[config.mk]
export PLATFORM = ihp-sg13g2
export DESIGN_NAME = apu_reg_loader
export DESIGN_NICKNAME = d
export VERILOG_FILES = /design/src/rtl/apu_pkg.sv /design/src/rtl/apu_reg_loader_pair_timeout.sv /design/src/rtl/apu_reg_loader.sv
export SDC_FILE = /design/constraint.sdc
export NUM_CORES = 1
export LEC_CHECK = 0
export BUFFER_PORTS_ARGS = -buffer_cell sg13g2_buf_1
export CELL_PAD_IN_SITES_DETAIL_PLACEMENT = 0
export CELL_PAD_IN_SITES_GLOBAL_PLACEMENT = 2
export CORE_UTILIZATION = 39
export CTS_BUF_LIST = sg13g2_buf_16
export DETAILED_ROUTE_END_ITERATION = 8
export GPL_ROUTABILITY_DRIVEN = 1
export GPL_TIMING_DRIVEN = 1
export HOLD_SLACK_MARGIN = 0.08
export PLACE_DENSITY = 0.81
export SETUP_SLACK_MARGIN = 0.1
export SLEW_MARGIN = 40
export SYNTH_ARGS = -nofsm -noshare
export SYNTH_HDL_FRONTEND = slang
export SYNTH_HIERARCHICAL = 1
export SYNTH_SLANG_ARGS = --single-unit
[constraint.sdc]
create_clock -name clk -period 1.5 [get_ports clk]
set_input_delay 0.3 -clock clk [delete_from_list [all_inputs] [get_ports clk]]
set_output_delay 0.3 -clock clk [all_outputs]
set_load 0.05 [all_outputs]
[src/rtl/apu_pkg.sv]
// Shared definitions for the square-channel register loader.
//   NUM_SQ_REGS     number of square-channel registers
//   nib_idx_t       3-bit nibble index carried in rx_data[6:4]
//   loader_state_t  pairing FSM states
//   SQ_REG_*        register slot numbers
package apu_pkg;

  localparam int unsigned NUM_SQ_REGS = 4;

  typedef logic [2:0] nib_idx_t;

  typedef enum logic {
    IDLE,
    HAVE_LO
  } loader_state_t;

  localparam int unsigned SQ_REG_DUTY  = 0;
  localparam int unsigned SQ_REG_SWEEP = 1;
  localparam int unsigned SQ_REG_TLO   = 2;
  localparam int unsigned SQ_REG_LEN   = 3;

endpackage

[src/rtl/apu_reg_loader_pair_timeout.sv]
// Down-counter that bounds how long a staged low nibble may wait.
//   clk, rst   clock, asynchronous active-high reset
//   load       start a new wait window (count from TIMEOUT_CYCLES-1)
//   clear      stop the window and return the count to 0
//   expired_c  high for the cycle in which an active window has run out
module pair_timeout #(
  parameter int unsigned TIMEOUT_CYCLES = 24000
) (
  input  logic clk,
  input  logic rst,
  input  logic load,
  input  logic clear,
  output logic expired_c
);

  localparam int unsigned TW = (TIMEOUT_CYCLES > 1) ? $clog2(TIMEOUT_CYCLES) : 1;

  logic [TW-1:0] count;
  logic          active;

  // Load wins over clear so a restaging byte always opens a fresh window.
  always_ff @(posedge clk or posedge rst) begin
    if (rst) begin
      count  <= '0;
      active <= 1'b0;
    end else if (load) begin
      count  <= TW'(TIMEOUT_CYCLES - 1);
      active <= 1'b1;
    end else if (clear) begin
      count  <= '0;
      active <= 1'b0;
    end else if (active && (count != '0)) begin
      count  <= count - TW'(1);
    end
  end

  assign expired_c = active && (count == '0);

endmodule

[src/rtl/apu_reg_loader.sv]
// Pairs tagged nibbles from the UART into the four square-channel registers.
//   clk, rst        clock, asynchronous active-high reset
//   rx_data         [7] reserved, [6:4] nibble index, [3:0] nibble data
//   rx_valid        one-cycle strobe qualifying rx_data
//   reg0..reg3      committed duty/sweep/timer-low/length registers
//   reg_wr          one-hot pulse, bit k when regk is committed
//   trig            pulse when reg3 is committed
//   err             pulse on protocol violation or stale half-pair
module apu_reg_loader
  import apu_pkg::*;
#(
  parameter int unsigned TIMEOUT_CYCLES = 24000
) (
  input  logic                   clk,
  input  logic                   rst,
  input  logic [7:0]             rx_data,
  input  logic                   rx_valid,
  output logic [7:0]             reg0,
  output logic [7:0]             reg1,
  output logic [7:0]             reg2,
  output logic [7:0]             reg3,
  output logic [NUM_SQ_REGS-1:0] reg_wr,
  output logic                   trig,
  output logic                   err
);

  loader_state_t                     state;
  logic          [3:0]               lo_nib;
  nib_idx_t                          lo_idx;
  logic          [NUM_SQ_REGS-1:0][7:0] regs;

  logic     rsvd_c;
  nib_idx_t idx_c;
  logic [3:0] nib_c;
  logic [1:0] slot_c;
  logic     pair_match_c;
  logic     load_c;
  logic     clear_c;
  logic     expired_c;

  // Field decode of the incoming byte.
  assign rsvd_c = rx_data[7];
  assign idx_c  = rx_data[6:4];
  assign nib_c  = rx_data[3:0];
  assign slot_c = idx_c[2:1];

  // A staged index is always even, so staged+1 is exactly the matching high index.
  assign pair_match_c = (state == HAVE_LO) && (idx_c == nib_idx_t'(lo_idx + 3'd1));

  // Any even byte (re)opens the window; every other exit from HAVE_LO closes it.
  assign load_c  = rx_valid && !rsvd_c && !idx_c[0];
  assign clear_c = !load_c && (rx_valid || expired_c);

  pair_timeout #(
    .TIMEOUT_CYCLES(TIMEOUT_CYCLES)
  ) u_timeout (
    .clk      (clk),
    .rst      (rst),
    .load     (load_c),
    .clear    (clear_c),
    .expired_c(expired_c)
  );

  // Pairing FSM and register file; a received byte takes precedence over expiry.
  always_ff @(posedge clk or posedge rst) begin
    if (rst) begin
      state  <= IDLE;
      lo_nib <= '0;
      lo_idx <= '0;
      regs   <= '0;
      reg_wr <= '0;
      trig   <= 1'b0;
      err    <= 1'b0;
    end else begin
      reg_wr <= '0;
      trig   <= 1'b0;
      err    <= 1'b0;
      if (rx_valid) begin
        if (rsvd_c) begin
          err   <= 1'b1;
          state <= IDLE;
        end else if (!idx_c[0]) begin
          err    <= (state == HAVE_LO);
          lo_nib <= nib_c;
          lo_idx <= idx_c;
          state  <= HAVE_LO;
        end else if (pair_match_c) begin
          regs[slot_c]   <= {nib_c, lo_nib};
          reg_wr[slot_c] <= 1'b1;
          trig           <= (slot_c == 2'(SQ_REG_LEN));
          state          <= IDLE;
        end else begin
          err   <= 1'b1;
          state <= IDLE;
        end
      end else if (expired_c) begin
        err   <= 1'b1;
        state <= IDLE;
      end
    end
  end

  assign reg0 = regs[2'(SQ_REG_DUTY)];
  assign reg1 = regs[2'(SQ_REG_SWEEP)];
  assign reg2 = regs[2'(SQ_REG_TLO)];
  assign reg3 = regs[2'(SQ_REG_LEN)];

endmodule

[ihp-sg13g2_excerpts/config.mk]
# From ihp-sg13g2/config.mk (excerpt)
# A value set with ?= is a default, which the design's own settings replace.
export DONT_USE_CELLS += \
sg13g2_lgcp_1 \
sg13g2_sighold \
sg13g2_slgcp_1 \
sg13g2_dfrbp_2
export CORE_MARGIN ?= 17.5
export PLACE_DENSITY ?= 0.65
export MIN_ROUTING_LAYER    ?= Metal2
export MAX_ROUTING_LAYER    ?= Metal5
[ihp-sg13g2_excerpts/tech.lef]
# From ihp-sg13g2/lef/sg13g2_tech.lef (excerpt)
LAYER Metal2
  TYPE ROUTING ;
  DIRECTION VERTICAL ;
  PITCH 0.48 ;
  WIDTH 0.20 ;
END Metal2
LAYER Metal3
  TYPE ROUTING ;
  DIRECTION HORIZONTAL ;
  PITCH 0.42 ;
  WIDTH 0.20 ;
END Metal3
LAYER Metal4
  TYPE ROUTING ;
  DIRECTION VERTICAL ;
  PITCH 0.48 ;
  WIDTH 0.20 ;
END Metal4
LAYER Metal5
  TYPE ROUTING ;
  DIRECTION HORIZONTAL ;
  PITCH 0.42 ;
  WIDTH 0.20 ;
END Metal5
# From ihp-sg13g2/lef/sg13g2_stdcell.lef (excerpt)
SITE CoreSite
  CLASS CORE ;
  SIZE 0.48 BY 3.78 ;
END CoreSite
[ihp-sg13g2_excerpts/setRC.tcl]
# From ihp-sg13g2/setRC.tcl (excerpt)
# Resistance in kohm and capacitance in pF, per um of wire. Final timing uses extracted values instead.
set_layer_rc -layer Metal2 -resistance 2.53519E-03 -capacitance 1.69121E-04
set_layer_rc -layer Metal3 -resistance 1.54329E-03 -capacitance 1.82832E-04
set_layer_rc -layer Metal4 -resistance 6.31424E-04 -capacitance 1.66454E-04
set_layer_rc -layer Metal5 -resistance 6.84051E-04 -capacitance 8.57431E-05
set_wire_rc -signal -resistance 2.07259E-03 -capacitance 1.73072E-04
set_wire_rc -clock -resistance 2.48603E-03 -capacitance 1.44812E-04
[ihp-sg13g2_excerpts/cells.lib]
/* An excerpt, not the whole library; the values are those that the flow read. Cells: for some kinds
   of gate, the type with the most instances after synthesis of the first run. Some cells of the
   worst setup path after synthesis of the first run are included. Delay tables are given for some
   arcs of that path. Everything else is left out. */
/* ihp-sg13g2/lib/sg13g2_stdcell_typ_1p20V_25C.lib */
library (sg13g2_stdcell_typ_1p20V_25C) {
  delay_model : table_lookup;
  capacitive_load_unit (1,pf);
  leakage_power_unit : "1pW";
  time_unit : "1ns";
  voltage_unit : "1V";
  nom_temperature : 25;
  nom_voltage : 1.2;
  operating_conditions (sg13g2_stdcell_typ_1p20V_25C) {
    process : 1;
    temperature : 25;
    voltage : 1.2;
  }
  lu_table_template (TIMING_DELAY_7x7ds1) {
    variable_1 : input_net_transition;
    variable_2 : total_output_net_capacitance;
  }
  cell (sg13g2_and4_1) {
    area : 14.5152;
    pin (X) {
      direction : "output";
      function : "(A*B*C*D)";
      max_capacitance : 0.3;
      timing () {
        related_pin : "D";
        timing_sense : positive_unate;
        timing_type : combinational;
        cell_rise (TIMING_DELAY_7x7ds1) {
          index_1 ("0.0186, 0.0966, 0.174, 0.3294, 0.6408, 1.263, 2.5074");
          index_2 ("0.001, 0.0234, 0.039, 0.0648, 0.108, 0.18, 0.3");
          values ( \
            "0.139669, 0.222515, 0.268042, 0.340424, 0.460277, 0.659686, 0.992166", \
            "0.167619, 0.250848, 0.296248, 0.368772, 0.488779, 0.688332, 1.02136", \
            "0.188147, 0.272422, 0.317811, 0.390374, 0.51056, 0.710065, 1.04319", \
            "0.219707, 0.306693, 0.352879, 0.425586, 0.545731, 0.74549, 1.07782", \
            "0.266848, 0.358678, 0.406037, 0.478739, 0.599117, 0.799065, 1.13135", \
            "0.328531, 0.433812, 0.482444, 0.556144, 0.67682, 0.876498, 1.209", \
            "0.406744, 0.535035, 0.590055, 0.667628, 0.790693, 0.991839, 1.32368" \
          );
        }
      }
    }
    pin (A) {
      direction : "input";
      capacitance : 0.00236977;
    }
    pin (B) {
      direction : "input";
      capacitance : 0.00249579;
    }
    pin (C) {
      direction : "input";
      capacitance : 0.00249119;
    }
    pin (D) {
      direction : "input";
      capacitance : 0.00249915;
    }
  }
  cell (sg13g2_dfrbpq_1) {
    area : 48.9888;
    cell_leakage_power : 510.516;
    pin (Q) {
      direction : "output";
      function : "IQ";
      max_capacitance : 0.3;
      timing () {
        related_pin : "CLK";
        timing_sense : non_unate;
        timing_type : rising_edge;
        cell_fall (TIMING_DELAY_7x7ds1) {
          index_1 ("0.0186, 0.0966, 0.174, 0.3294, 0.6408, 1.263, 2.5074");
          index_2 ("0.001, 0.0234, 0.039, 0.0648, 0.108, 0.18, 0.3");
          values ( \
            "0.154285, 0.209118, 0.243731, 0.300859, 0.396453, 0.555453, 0.820278", \
            "0.191894, 0.246853, 0.281603, 0.338701, 0.434144, 0.593605, 0.857955", \
            "0.217177, 0.272107, 0.306819, 0.363899, 0.459339, 0.618299, 0.883161", \
            "0.253708, 0.308658, 0.343414, 0.400468, 0.495945, 0.654813, 0.919667", \
            "0.304544, 0.359502, 0.394272, 0.451322, 0.546755, 0.705678, 0.97054", \
            "0.373717, 0.428682, 0.463415, 0.520528, 0.615938, 0.774976, 1.03977", \
            "0.460282, 0.51517, 0.549932, 0.607023, 0.702482, 0.861511, 1.12629" \
          );
        }
      }
    }
    pin (CLK) {
      direction : "input";
      capacitance : 0.00276968;
    }
    pin (D) {
      direction : "input";
      capacitance : 0.00141962;
    }
    pin (RESET_B) {
      direction : "input";
      capacitance : 0.00508666;
    }
    ff (IQ,IQN) {
      clear : "RESET_B'";
      clocked_on : "CLK";
      next_state : "D";
    }
  }
  cell (sg13g2_mux2_1) {
    area : 18.144;
    cell_leakage_power : 246.339;
    pin (X) {
      direction : "output";
      function : "(!S*A0)+(S*A1)";
      max_capacitance : 0.3;
    }
    pin (A0) {
      direction : "input";
      capacitance : 0.00278055;
    }
    pin (A1) {
      direction : "input";
      capacitance : 0.00288461;
    }
    pin (S) {
      direction : "input";
      capacitance : 0.00505031;
    }
  }
  cell (sg13g2_nor4_2) {
    area : 21.7728;
    pin (Y) {
      direction : "output";
      function : "!(A+B+C+D)";
      max_capacitance : 0.6;
      timing () {
        related_pin : "A";
        timing_sense : negative_unate;
        timing_type : combinational;
        cell_rise (TIMING_DELAY_7x7ds1) {
          index_1 ("0.0186, 0.0966, 0.174, 0.3294, 0.6408, 1.263, 2.5074");
          index_2 ("0.001, 0.0468, 0.078, 0.1296, 0.216, 0.36, 0.6");
          values ( \
            "0.111204, 0.386114, 0.570494, 0.875226, 1.38517, 2.23498, 3.65122", \
            "0.13666, 0.41212, 0.597162, 0.9026, 1.41326, 2.26325, 3.67965", \
            "0.153314, 0.431654, 0.616906, 0.92241, 1.43355, 2.28362, 3.69974", \
            "0.175937, 0.465974, 0.651832, 0.95763, 1.47227, 2.31937, 3.73643", \
            "0.202236, 0.523651, 0.715443, 1.02435, 1.53574, 2.3867, 3.80406", \
            "0.226634, 0.61119, 0.819002, 1.14323, 1.66535, 2.51877, 3.93516", \
            "0.251214, 0.738489, 0.981652, 1.3404, 1.89618, 2.77534, 4.20275" \
          );
        }
      }
    }
    pin (A) {
      direction : "input";
      capacitance : 0.00575888;
    }
    pin (B) {
      direction : "input";
      capacitance : 0.00571716;
    }
    pin (C) {
      direction : "input";
      capacitance : 0.00567206;
    }
    pin (D) {
      direction : "input";
      capacitance : 0.00553397;
    }
  }
  cell (sg13g2_o21ai_1) {
    area : 9.072;
    cell_leakage_power : 126.64;
    pin (Y) {
      direction : "output";
      function : "!((A1+A2)*B1)";
      max_capacitance : 0.3;
    }
    pin (A1) {
      direction : "input";
      capacitance : 0.00337155;
    }
    pin (A2) {
      direction : "input";
      capacitance : 0.0033406;
    }
    pin (B1) {
      direction : "input";
      capacitance : 0.00320963;
    }
  }
}
After elaboration in Yosys (flattened, before gate mapping)
Index checks and enable logic that the tools add are counted.
Operators by class
  shift-type cells: 0
  div/mod/pow operators: 0
  add/sub/neg operators: 2
  multiplexer cells: 27
  equality and inequality tests: 2
  multipliers: 0
  bitwise gates (word level): 2
  reduce and logical (&&, ||, !) cells: 18
  order comparisons: 2
Operator list (number)
  $mux W15: 3
  $bwmux W32: 1
  $demux W8 S2: 1
  $mux W1: 16
  $mux W4: 4
  $logic_not A15 Y1: 1
  $reduce_bool A15 Y1: 1
  $sub A15 B1 Y15 const B: 1
  $mux W8: 1
  $logic_and A1 B1 Y1: 7
  $reduce_and A4 Y1: 1
  $reduce_bool A2 Y1: 2
  $add A3 B1 Y3 const B: 1
  $eq A3 B3 Y1: 1
  $logic_not A1 Y1: 3
  $lt A2 B3 Y1 const B: 1
  $reduce_and A3 Y1: 1
  $reduce_bool A3 Y1: 1
  $demux W1 S2: 1
  $eq A2 B2 Y1 const B: 1
  $ge A2 B1 Y1 const B: 1
  $not A1 Y1: 2
  $logic_or A1 B1 Y1: 1
Word-level totals
  output and inout bits: 38
  input port bits: 11
  memories kept: 0
  bits in writable memories: 0
  logic and storage cells: 65
  bits in read-only memories: 0
  latch bits: 0
  register bits: 61

Logic depth before layout (Yosys ltp)
Gate-level depths: netlist of the first run.
  depth after elaboration: 8
  mapped depth: 10
  gate-level depth less buffers: 9

Modules after synthesis
Netlist of the first run, hierarchy kept.
Modules (own cells, without submodules)
  apu_reg_loader: times used 1, area each 3119.0 µm², cells an instance 108
  pair_timeout: times used 1, area each 1669.2 µm², cells an instance 106

Worst setup path after synthesis of the first run
Ideal clock, no wire load.
  path kind: register to register
  start: reg u_timeout.count[5]
  end: reg u_timeout.count[8]
  period minus slack after synthesis: 1.372 ns
  cell stages (with the launch flop): 10
  data required time: 1.366 ns
  arrival time: 1.238 ns
  slack: 0.128 ns
  path through: dfrbpq_1 nor4_2 and4_1 and2_1 nor2_1 nor2_1 buf_1 nor2b_1 o21ai_1 nand4_1
Between the ends
  cells in the longest elaborated chain, start to end: 6
  elaborated cells on any way between the ends: 11
  classes of those cells: add/sub: 1; mux: 3; reduce/logical: 7
RTL lines
  start, declared: line apu_reg_loader_pair_timeout.sv:18  | logic [TW-1:0] count;
  start signal, assigned: line apu_reg_loader_pair_timeout.sv:27  | count <= TW'(TIMEOUT_CYCLES - 1);
  start signal, assigned: line apu_reg_loader_pair_timeout.sv:33  | count <= count - TW'(1);
  $logic_not A15 Y1 *: line apu_reg_loader_pair_timeout.sv:37  | assign expired_c = active && (count == '0);
  $logic_and A1 B1 Y1 *: line apu_reg_loader_pair_timeout.sv:37
  named net expired_c: line apu_reg_loader.sv:39  | logic expired_c;
  $logic_or A1 B1 Y1 *: line apu_reg_loader.sv:52  | assign clear_c = !load_c && (rx_valid || expired_c);
  $logic_and A1 B1 Y1 *: line apu_reg_loader.sv:52
  named net clear_c: line apu_reg_loader.sv:38  | logic clear_c;
  $mux W15: line apu_reg_loader_pair_timeout.sv:29  | end else if (clear) begin
  $mux W15: line apu_reg_loader_pair_timeout.sv:26  | end else if (load) begin
The timed path passes the listed nets; every way through them passes the cells marked *. The select of a mux whose other input is x is not followed.
A chain may end at the register's enable or synchronous reset.

Worst setup path in the final report of the first run
  start: reg u_timeout.count[10]
  end: reg u_timeout.count[2]
Same word-level chain as after synthesis.

Cells and area after synthesis of the first run, for the excerpt's cell types
Cells by type
  dfrbpq_1: number 60, area of all instances 2939.3 µm²
  mux2_1: number 40, area of all instances 725.8 µm²
  o21ai_1: number 12, area of all instances 108.9 µm²
  nor4_2: number 4, area of all instances 87.1 µm²
  and4_1: number 1, area of all instances 14.5 µm²
  types not in the excerpt (21): number 97, area of all instances 912.6 µm²
  total: number 214, area of all instances 4788.2 µm²

Slew, load and delay along the worst setup path after synthesis of the first run
Ideal clock, no wire load.
Start of the path
  path kind: register to register
  clock arrival at the launching flip-flop: 0.0000 ns
Arc by arc
  dfrbpq_1: timing arc CLK -> Q, edge in and out rise -> fall, slew at the input 0.0000 ns, fanout 5, output load 0.0170 pF, arc delay 0.1844 ns
  nor4_2: timing arc A -> Y, edge in and out fall -> rise, slew at the input 0.0603 ns, fanout 6, output load 0.0181 pF, arc delay 0.2277 ns
  and4_1: timing arc D -> X, edge in and out rise -> rise, slew at the input 0.2131 ns, fanout 4, output load 0.0137 pF, arc delay 0.2444 ns
  and2_1: timing arc A -> X, edge in and out rise -> rise, slew at the input 0.0817 ns, fanout 1, output load 0.0030 pF, arc delay 0.0985 ns
  nor2_1: timing arc B -> Y, edge in and out rise -> fall, slew at the input 0.0312 ns, fanout 3, output load 0.0087 pF, arc delay 0.0445 ns
  nor2_1: timing arc B -> Y, edge in and out fall -> rise, slew at the input 0.0360 ns, fanout 3, output load 0.0078 pF, arc delay 0.0817 ns
  buf_1: timing arc A -> X, edge in and out rise -> rise, slew at the input 0.0866 ns, fanout 10, output load 0.0303 pF, arc delay 0.1642 ns
  nor2b_1: timing arc A -> Y, edge in and out rise -> fall, slew at the input 0.1317 ns, fanout 1, output load 0.0031 pF, arc delay 0.0565 ns
  o21ai_1: timing arc B1 -> Y, edge in and out fall -> rise, slew at the input 0.0381 ns, fanout 1, output load 0.0031 pF, arc delay 0.0399 ns
  nand4_1: timing arc B -> Y, edge in and out rise -> fall, slew at the input 0.0819 ns, fanout 1, output load 0.0014 pF, arc delay 0.0957 ns
At the end point
  arrival time: 1.2376 ns
  data required time: 1.3656 ns
  slack: 0.1280 ns

==> impl_metrics.env, run 1 <==
export IMPL_outcome="finished with violations"
export IMPL_violations="fanout limit"
export IMPL_clkLatencyLatePin_ns=0.21
export IMPL_tns_ns=0
export IMPL_cp_slowest_cell="and4_1"
export IMPL_yosys_area_top_type="dfrbpq_1"
export IMPL_critPathKind="reg -> reg"
export IMPL_whs_path_depth=1
export IMPL_hold_class="reg -> reg"
export IMPL_grt_usage_pct=5.82
export IMPL_fin_skew_ns=0.00866
export IMPL_antenna_cells=0
export IMPL_portBuffers=48
export IMPL_gp_congestion=0.483
export IMPL_grt_setup_unrepaired="yes"
export IMPL_drv_slew=0
export IMPL_die_h_microns=146
export IMPL_grt_pass1_wl_microns=13400
export IMPL_io_pins=49
export IMPL_rr_worst_depth=9
export IMPL_p_leak_nw=393
export IMPL_instances_no_fill=308
export IMPL_root_buffer="buf_16"
export IMPL_rrSetupSlack_ns=0.22
export IMPL_worstSetupStartpoint="u_timeout/count[10]"
export IMPL_synth_comb_area_leader="multiplexers"
export IMPL_rows=28
export IMPL_ys_types=26
export IMPL_antenna_found_initial=0
export IMPL_synth_top_cell_area_share_pct=61.4
export IMPL_htreeDepth=4
export IMPL_max_freq_mhz=781
export IMPL_min_period_ns=1.28
export IMPL_crit_path_end_kind="flip-flop"
export IMPL_synth_compound_area_share_pct=5.68
export IMPL_postRouteAntennaNets=0
export IMPL_hold_viol=0
export IMPL_overflow=0
export IMPL_max_stage_delay_ns=0.20
export IMPL_p_per_area_nw_per_um2=823
export IMPL_numCtsBuffers=17
export IMPL_endpoint="u_timeout/count[2]"
export IMPL_tightest_slew_ns=0.275
export IMPL_drive_gt1_share_pct=12.3
export IMPL_routed_via_density=6.10
export IMPL_start_util_pct=41.0
export IMPL_layout_nets=317
export IMPL_grt_max_degree=17
export IMPL_netlist_instances=214
export IMPL_crit_buf_inv=3
export IMPL_design_area_sq_um=6170
export IMPL_yosys_warnings=4
export IMPL_seq_area_frac_synth_pct=61.4
export IMPL_clk_pin_slew_ns=0.02
export IMPL_ys_seq_elements=60
export IMPL_cp_arrival_ns=1.36
export IMPL_synthTopCellsByArea="dfrbpq_1 61%, mux2_1 15%, o21ai_1 2.3%"
export IMPL_die_area_sq_um=21300
export IMPL_drt_iter0_markers=96
export IMPL_cts_sinks=60
export IMPL_cts_buffer_depth=2
export IMPL_synth_flop_cell="dfrbpq_1"
export IMPL_vdd_ir_drop_worst_v=0.00678
export IMPL_cp_max_fo=5
export IMPL_final_util_pct=52.8
export IMPL_max_cap_viol_count=0
export IMPL_critPathMostFrequentCell="buf_1"
export IMPL_tapCellCount=0
export IMPL_cp_start_kind="flip-flop"
export IMPL_r2r_start="u_timeout/count[10]"
export IMPL_yosysMostFrequentCell="dfrbpq_1"
export IMPL_hold_ws_ns=0.311
export IMPL_slew_headroom_pct=89.0
export IMPL_cp_required_ns=1.58
export IMPL_cts_tree="done"
export IMPL_synth_mux_area_share_pct=15.2
export IMPL_dpl_cell_area_sq_um=5340
export IMPL_core_sq_um=11700
export IMPL_grt_pass1_vias=1996
export IMPL_critPathTopFamily="simple AND/OR/NAND/NOR gates"
export IMPL_synth_simple_gate_area_share_pct=14.8
export IMPL_synth_area_sq_um=4790
export IMPL_syn_nets=225
export IMPL_dp_cells=284
export IMPL_wirelength_microns=8450
export IMPL_dr_pass1_iters=4
export IMPL_fanout_violations=1
export IMPL_hpwl_microns=6250
export IMPL_cp_depth=9
export IMPL_die_width_microns=146
export IMPL_setup_violations=0
export IMPL_fin_crit_sh_pct=85.3
export IMPL_worstPathCellList="nor4_2 -> and4_1 -> and2_1 -> nor2_1 -> nor2_2 -> buf_2 -> buf_1 -> buf_1 -> o21ai_1"
export IMPL_area_growth_pct=28.8
export IMPL_vias=1879
export IMPL_worst_r2r_endpoint="u_timeout/count[2]"
export IMPL_wire_per_inst_microns=27.4
export IMPL_drc=0
export IMPL_synth_common_cells="60 x dfrbpq_1, 40 x mux2_1, 12 x o21ai_1"
export IMPL_synthXorXnorAreaFrac_pct=0.606
export IMPL_synth_avg_cell_area_sq_um=22.4
placed cells by master, fill, tap and decap left out, types with 4 or more instances in the layout:
cell      instances
buf_16           17
buf_1            71
nor2_1            8
nor4_2            4
a21o_1            5
dfrbpq_1         57
nor3_1            8
o21ai_1          12
inv_1            11
nor2b_1           6
mux2_1           40
or2_1             6
nand2_1           6
buf_2             6
nand4_1           7
nand3_1           7
a21oi_1          11
or4_1             4
where the power goes:
part	switching (mW)	total (mW)	internal (mW)
combinational	0.255	0.413	0.158
sequential	0.0790	2.43	2.35
clock	0.589	2.23	1.64
registers in the layout, summed over array words and instances, names as in the netlist, 2 cells and up:
signal           cells
u_timeout/count     15
reg1                 8
reg0                 8
lo_nib               4
reg2                 8
reg3                 8
reg_wr               4
lo_idx               2
kinds of logic (layout without fill, tap and decap cells):
| kind of cell | Yosys count | count (layout) |
|---|---|---|
| simple gates | 69 | 69 |
| flops | 60 | 60 |
| mux | 40 | 40 |
| compound gates | 28 | 28 |
| buf+inv | 15 | 109 |
| xor+xnor | 2 | 2 |
layout make-up:
class / instances / area [sq um]
fill: 617 / 5520
sequential: 60 / 2940
multi-input combinational: 139 / 1740
clock buffer: 17 / 771
timing repair buffer: 81 / 655
inverter: 7 / 38.1
clock inverter: 4 / 21.8
how the worst min path moves through the flow:
stage / startpoint / end / slack [ns]
finish: reg2[3] / reg2[3] / 0.31
global route: rx_data[6] / lo_idx[2] / 0.31
CTS: reg3[4] / reg3[4] / 0.31
detailed placement: reg3[4] / reg3[4] / 0.31
global placement: reg1[4] / reg1[4] / 0.31
floorplan: u_timeout/count[9] / u_timeout/count[9] / 0.31
per-layer routing:
metal   global-route usage, %  wire [microns]  vias to the layer above
Metal1                      -               -                      999
Metal2                   14.6            4480                      856
Metal3                   9.18            3800                       24
Metal4                  0.130             167                        0
Metal5                      0               0                        -
repair_timing:
| item | in CTS | in global routing |
|---|---|---|
| resized for setup | 1 | 5 |
| hold buffers | 0 | 0 |
| setup buffers | 0 | 3 |
| endpoints found under the setup margin | 1 | 5 |
| pin swaps | 0 | 5 |
per-stage QoR:
step / power (mW) / worst slack (ns)
5_1_grt: 5.22 / 0.0810
3_3_place_gp: 2.86 / 0.132
4_1_cts: 5.09 / 0.118
2_1_floorplan: 2.72 / 0.128
6_report: 5.07 / 0.220
3_5_place_dp: 2.86 / 0.0758
Note: power is estimated with default switching activity, not from simulation.
==> inputs of run 2 (changes only) <==
--- a/config.mk
+++ b/config.mk
@@ -6,15 +6,13 @@
 export NUM_CORES = 1
 export LEC_CHECK = 0
 export BUFFER_PORTS_ARGS = -buffer_cell sg13g2_buf_1
-export CELL_PAD_IN_SITES_DETAIL_PLACEMENT = 0
-export CELL_PAD_IN_SITES_GLOBAL_PLACEMENT = 2
-export CORE_UTILIZATION = 39
+export CORE_UTILIZATION = 52
 export CTS_BUF_LIST = sg13g2_buf_16
 export DETAILED_ROUTE_END_ITERATION = 8
 export GPL_ROUTABILITY_DRIVEN = 1
 export GPL_TIMING_DRIVEN = 1
 export HOLD_SLACK_MARGIN = 0.08
-export PLACE_DENSITY = 0.81
+export PLACE_DENSITY = 0.78
 export SETUP_SLACK_MARGIN = 0.1
 export SLEW_MARGIN = 40
 export SYNTH_ARGS = -nofsm -noshare
==> constraint.sdc (replaced) <==
create_clock -name clk -period 1.6 [get_ports clk]
set_input_delay 0.32 -clock clk [delete_from_list [all_inputs] [get_ports clk]]
set_output_delay 0.32 -clock clk [all_outputs]
set_load 0.05 [all_outputs]
==> run 2 against run 1 <==
The run still ends with fanout limit unresolved. Routed wire length rose by 6.3%. Sequential power is 6% lower. Sequential share of layout area rose by 0.15 points. Clock power down 7%. Clock skew shrank 0.0032 ns. Register-to-register slack barely moved. First-iteration DRC count grew 86%. Highest routed layer unchanged.
==> impl_metrics.env, run 2 (same netlist as run 1, synthesis figures left out) <==
export IMPL_outcome="finished with violations"
export IMPL_violations="fanout limit"
export IMPL_p_per_area_nw_per_um2=776
export IMPL_worst_r2r_endpoint="u_timeout/count[8]"
export IMPL_grt_max_degree=17
export IMPL_swShare_pct=18.4
export IMPL_p_leak_nw=237
export IMPL_final_cell_mix="69 x buf_1, 58 x dfrbpq_1, 40 x mux2_1"
export IMPL_postRouteAntennaNets=0
export IMPL_cp_required_ns=1.67
export IMPL_dr_pass1_iters=4
export IMPL_rows=25
export IMPL_root_buffer="buf_16"
export IMPL_fin_crit_sh_pct=86.1
export IMPL_cts_tree="done"
export IMPL_critPathKind="reg -> reg"
export IMPL_htreeDepth=4
export IMPL_nFillCells=366
export IMPL_cp_max_fo=6
export IMPL_tapCellCount=0
export IMPL_tightest_slew_ns=0.304
export IMPL_routed_via_density=6.51
export IMPL_gp_congestion=0.486
export IMPL_mostFrequentLayoutCell="buf_1"
export IMPL_clkLatencyLatePin_ns=0.21
export IMPL_crit_path_end_kind="flip-flop"
export IMPL_wire_per_inst_microns=29.4
export IMPL_io_pins=49
export IMPL_min_period_ns=1.38
export IMPL_die_width_microns=131
export IMPL_largest_register="u_timeout/count"
export IMPL_grt_usage_pct=7.43
export IMPL_max_cap_viol_count=0
export IMPL_antenna_found_initial=0
export IMPL_cts_buffer_depth=2
export IMPL_drc=0
export IMPL_setup_violations=0
export IMPL_slew_headroom_pct=87.9
export IMPL_numCtsBuffers=17
export IMPL_whs_path_depth=1
export IMPL_cp_slowest_cell="and4_2"
export IMPL_r2r_start="u_timeout/count[3]"
export IMPL_wirelength_microns=8970
export IMPL_layout_nets=314
export IMPL_antenna_cells=0
export IMPL_portBuffers=48
export IMPL_worstPathCellList="nor4_2 -> and4_2 -> and2_1 -> nor2_2 -> nor2_2 -> buf_2 -> buf_8 -> nor2b_1 -> o21ai_1 -> nand4_1"
export IMPL_core_sq_um=9030
export IMPL_fin_skew_ns=0.00550
export IMPL_dpl_cell_area_sq_um=5280
export IMPL_hp_start="reg1[3]"
export IMPL_start_util_pct=53.0
export IMPL_instances_no_fill=305
export IMPL_dp_cells=279
export IMPL_area_growth_pct=28.3
export IMPL_design_area_sq_um=6150
export IMPL_rr_worst_depth=10
export IMPL_vdd_ir_drop_worst_v=0.00583
export IMPL_grt_pass1_wl_microns=13900
export IMPL_drive_gt1_share_pct=12.8
export IMPL_grt_pass1_vias=2026
export IMPL_drv_slew=0
export IMPL_die_h_microns=131
export IMPL_power_internal_mw=3.89
export IMPL_hold_viol=0
export IMPL_hold_class="reg -> reg"
export IMPL_max_stage_delay_ns=0.24
export IMPL_cp_arrival_ns=1.44
export IMPL_die_area_sq_um=17200
export IMPL_max_freq_mhz=726
export IMPL_rrSetupSlack_ns=0.22
export IMPL_combPwrFrac_pct=8.4
export IMPL_critPathMostFrequentCell="nor2_2"
export IMPL_pwr_share_seq_pct=47.9
export IMPL_clk_pin_slew_ns=0.02
export IMPL_cts_sinks=60
export IMPL_overflow=0
export IMPL_tns_ns=0
export IMPL_largest_reg_flops=15
export IMPL_cp_start_kind="flip-flop"
export IMPL_vias=1986
export IMPL_drt_iter0_markers=179
export IMPL_clockPowerShare_pct=43.7
export IMPL_grt_setup_unrepaired="no"
export IMPL_fanout_violations=1
export IMPL_power_switching_mw=0.875
export IMPL_hold_end="reg1[3]"
export IMPL_hpwl_microns=6050
export IMPL_ctsHoldBuffers=0
## run 2: worst max-delay path by stage
stage | from | to | slack [ns] | cells past startpoint
floorplan | u_timeout/count[5] | u_timeout/count[8] | 0.23 | 9
global placement | u_timeout/count[7] | u_timeout/count[8] | 0.14 | 9
detailed placement | u_timeout/count[7] | u_timeout/count[8] | 0.06 | 9
CTS | u_timeout/count[7] | u_timeout/count[8] | 0.13 | 9
global route | u_timeout/count[2] | u_timeout/count[4] | 0.09 | 10
finish | u_timeout/count[3] | u_timeout/count[8] | 0.22 | 10
## run 2: worst max-delay path, delay by kind of cell, from the launching register on
family                 cells  cell delay (ns)
AO/OA/AOI/OAI              1             0.04
buffers and inverters      2             0.19
AND/OR/NAND/NOR            7             0.78
flip-flops                 1             0.21
## run 2: repair_timing
action / in CTS / in global routing
resized for setup: 2 / 8
setup endpoints to repair: 2 / 8
pin swaps: 0 / 5
setup buffers: 0 / 5
## run 2: layout make-up
class / instances / area [sq um] / share of cell area, %
flip-flops and latches: 60 / 2940 / 47.9
inverters: 7 / 39.9 / 0.650
multi-input cells: 139 / 1740 / 28.4
repair buffers: 78 / 626 / 10.2
clock inverters: 4 / 21.8 / 0.354
clock buffers: 17 / 771 / 12.5
## run 2: through the flow
step                hold WS [ns]  utilization, %  worst slack, ns  power, mW
floorplan                  0.307               -            0.228       2.55
global placement           0.306            58.5            0.143       2.66
detailed placement         0.308            58.5           0.0617       2.67
CTS                        0.313            67.4            0.133       4.76
global route               0.323            68.1           0.0929       4.89
finish                     0.310            68.1            0.222       4.77
## run 2: layer usage
layer	part of all wire, %	track usage [%]	wire [microns]	vias to the layer above
Metal2	56	20.3	5020	954
Metal4	2.5	0.165	224	0
Metal5	0	0	0	-
Metal3	42	10.5	3730	34
Metal1	-	-	-	998
## run 2: power by group through the flow
stage          Sequential [mW]  Combinational [mW]  Clock (mW)
3_3_place_gp              2.29               0.373           0
2_1_floorplan             2.37               0.185           0
5_1_grt                   2.30               0.433        2.16
4_1_cts                   2.28               0.386        2.09
6_report                  2.29               0.399        2.08
3_5_place_dp              2.29               0.379           0
==> inputs of run 3 (changes only) <==
==> constraint.sdc (replaced) <==
create_clock -name clk -period 1.6 [get_ports clk]
set_input_delay 0.16 -clock clk [delete_from_list [all_inputs] [get_ports clk]]
set_output_delay 0.16 -clock clk [all_outputs]
set_load 0.05 [all_outputs]
==> run 3 against run 2 <==
The run still ends with fanout limit unresolved. Clock-buffer cell count did not move. Worst setup slack lost 0.019 ns. Die area unchanged. Critical path type unchanged. Critical endpoint unchanged. Largest power group unchanged. Highest routed layer unchanged.
==> impl_metrics.env, run 3 (same netlist as run 1, synthesis figures left out) <==
export IMPL_outcome="finished with violations"
export IMPL_violations="fanout limit"
export IMPL_cp_arrival_ns=1.47
export IMPL_io_pins=49
export IMPL_htreeDepth=4
export IMPL_cp_slowest_cell="and4_2"
export IMPL_clkLatencyLatePin_ns=0.21
export IMPL_p_per_area_nw_per_um2=780
export IMPL_cp_required_ns=1.67
export IMPL_root_buffer="buf_16"
export IMPL_die_area_sq_um=17200
export IMPL_fin_crit_sh_pct=87.3
export IMPL_antenna_cells=0
export IMPL_hpwl_microns=6160
export IMPL_drt_iter0_markers=161
export IMPL_grt_max_degree=17
export IMPL_tns_ns=0
export IMPL_start_util_pct=53.0
export IMPL_top_layer="Metal4"
export IMPL_power_internal_mw=3.88
export IMPL_crit_buf_inv=2
export IMPL_max_stage_delay_ns=0.25
export IMPL_drive_gt1_share_pct=10.9
export IMPL_drv_slew=0
export IMPL_setup_violations=0
export IMPL_crit_path_end_kind="flip-flop"
export IMPL_cts_tree="done"
export IMPL_tapCellCount=0
export IMPL_gp_congestion=0.481
export IMPL_fin_skew_ns=0.0100
export IMPL_portBuffers=48
export IMPL_cp_max_fo=8
export IMPL_p_leak_nw=235
export IMPL_overflow=0
export IMPL_numCtsBuffers=17
export IMPL_dp_cells=277
export IMPL_largest_reg_flops=15
export IMPL_wl_metal3_microns=3600
export IMPL_max_freq_mhz=716
export IMPL_nFillCells=393
export IMPL_antenna_found_initial=0
export IMPL_rows=25
export IMPL_core_sq_um=9030
export IMPL_fanout_violations=1
export IMPL_hold_class="in -> reg"
export IMPL_clk_pin_slew_ns=0.02
export IMPL_layout_nets=311
export IMPL_cp_start_kind="flip-flop"
export IMPL_wl_metal2_microns=4620
export IMPL_cts_sinks=60
export IMPL_pwr_share_seq_pct=48.1
export IMPL_dr_pass1_iters=4
export IMPL_final_util_pct=67.3
export IMPL_die_width_microns=131
export IMPL_multi_input_area_sq_um=1740
export IMPL_max_cap_viol_count=0
export IMPL_combPwrFrac_pct=8.1
export IMPL_wl_metal4_microns=232
export IMPL_die_h_microns=131
export IMPL_routed_via_density=6.28
export IMPL_tightest_slew_ns=0.256
export IMPL_area_growth_pct=26.9
export IMPL_clockPowerShare_pct=43.7
export IMPL_grt_usage_pct=7.10
export IMPL_drc=0
export IMPL_critPathKind="reg -> reg"
export IMPL_grt_pass1_wl_microns=13200
export IMPL_slew_headroom_pct=89.8
export IMPL_min_period_ns=1.40
export IMPL_power_switching_mw=0.856
export IMPL_ctsHoldBuffers=0
export IMPL_hold_viol=0
export IMPL_instances_no_fill=302
export IMPL_wirelength_microns=8450
export IMPL_cts_buffer_depth=2
export IMPL_grt_pass1_vias=1989
export IMPL_wire_per_inst_microns=28.0
export IMPL_critPathTopFamily="simple AND/OR/NAND/NOR gates"
export IMPL_swShare_pct=18.1
export IMPL_mostFrequentLayoutCell="buf_1"
export IMPL_largest_register="u_timeout/count"
export IMPL_final_cell_mix="70 x buf_1, 60 x dfrbpq_1, 40 x mux2_1"
export IMPL_register_area_sq_um=2940
export IMPL_worstPathCellList="nor4_2 -> and4_2 -> and2_1 -> nor2_1 -> nor2_2 -> buf_2 -> buf_4 -> nor2b_1 -> o21ai_1 -> nand4_1"
export IMPL_postRouteAntennaNets=0
export IMPL_vias=1896
export IMPL_grt_setup_unrepaired="no"
export IMPL_vdd_ir_drop_worst_v=0.00573
run 3: cell types whose count changed in the layout (fill, tap and decap cells not counted), sizes merged:
cell	previous run	this run
buf	95	92
run 3: layout make-up:
| type | count | share of cell area, % |
|---|---|---|
| Timing Repair Buffer | 75 | 9.20 |
| Inverter | 7 | 0.657 |
| Multi-Input combinational cell | 139 | 28.7 |
| Clock buffer | 17 | 12.7 |
| Sequential cell | 60 | 48.4 |
| Clock inverter | 4 | 0.358 |
run 3: power groups by stage:
stage | clock (mW) | combinational, mW | sequential (mW)
final | 2.07 | 0.386 | 2.28
after global routing | 2.15 | 0.420 | 2.29
after CTS | 2.09 | 0.382 | 2.28
after detailed placement | 0 | 0.375 | 2.29
after global placement | 0 | 0.369 | 2.29
after floorplan | 0 | 0.185 | 2.37
run 3: repair_timing:
item / CTS / global route
gates resized for setup: 0 / 6
endpoints found under the setup margin: 0 / 10
setup buffers: 0 / 4
run 3: metrics by stage:
stage	power (mW)	hold slack, ns	cell area, sq um	setup WS (ns)
after global routing	4.86	0.176	6070	0.0914
after global placement	2.66	0.306	5230	0.201
final	4.74	0.197	6070	0.203
after detailed placement	2.67	0.309	5230	0.127
after CTS	4.75	0.185	6030	0.119
after floorplan	2.55	0.289	4790	0.228
run 3: final timing paths:
check / start / to / slack (ns) / cells past startpoint
max reg2reg: u_timeout/count[2] / u_timeout/count[8] / 0.20 / 10
min: rx_data[6] / lo_idx[2] / 0.20 / 2
min reg2reg: reg1[1] / reg1[1] / 0.31 / 1
min in group asynchronous: rst / u_timeout/count[8] / 0.27 / 2
max: u_timeout/count[2] / u_timeout/count[8] / 0.20 / 10
max in group asynchronous: rst / reg2[7] / 0.84 / 4
run 3: metal layers:
metal	global-route usage [%]	up-vias
Metal1	-	995
Metal2	19.2	854
Metal4	0.110	0
Metal5	0	-
Metal3	10.3	47
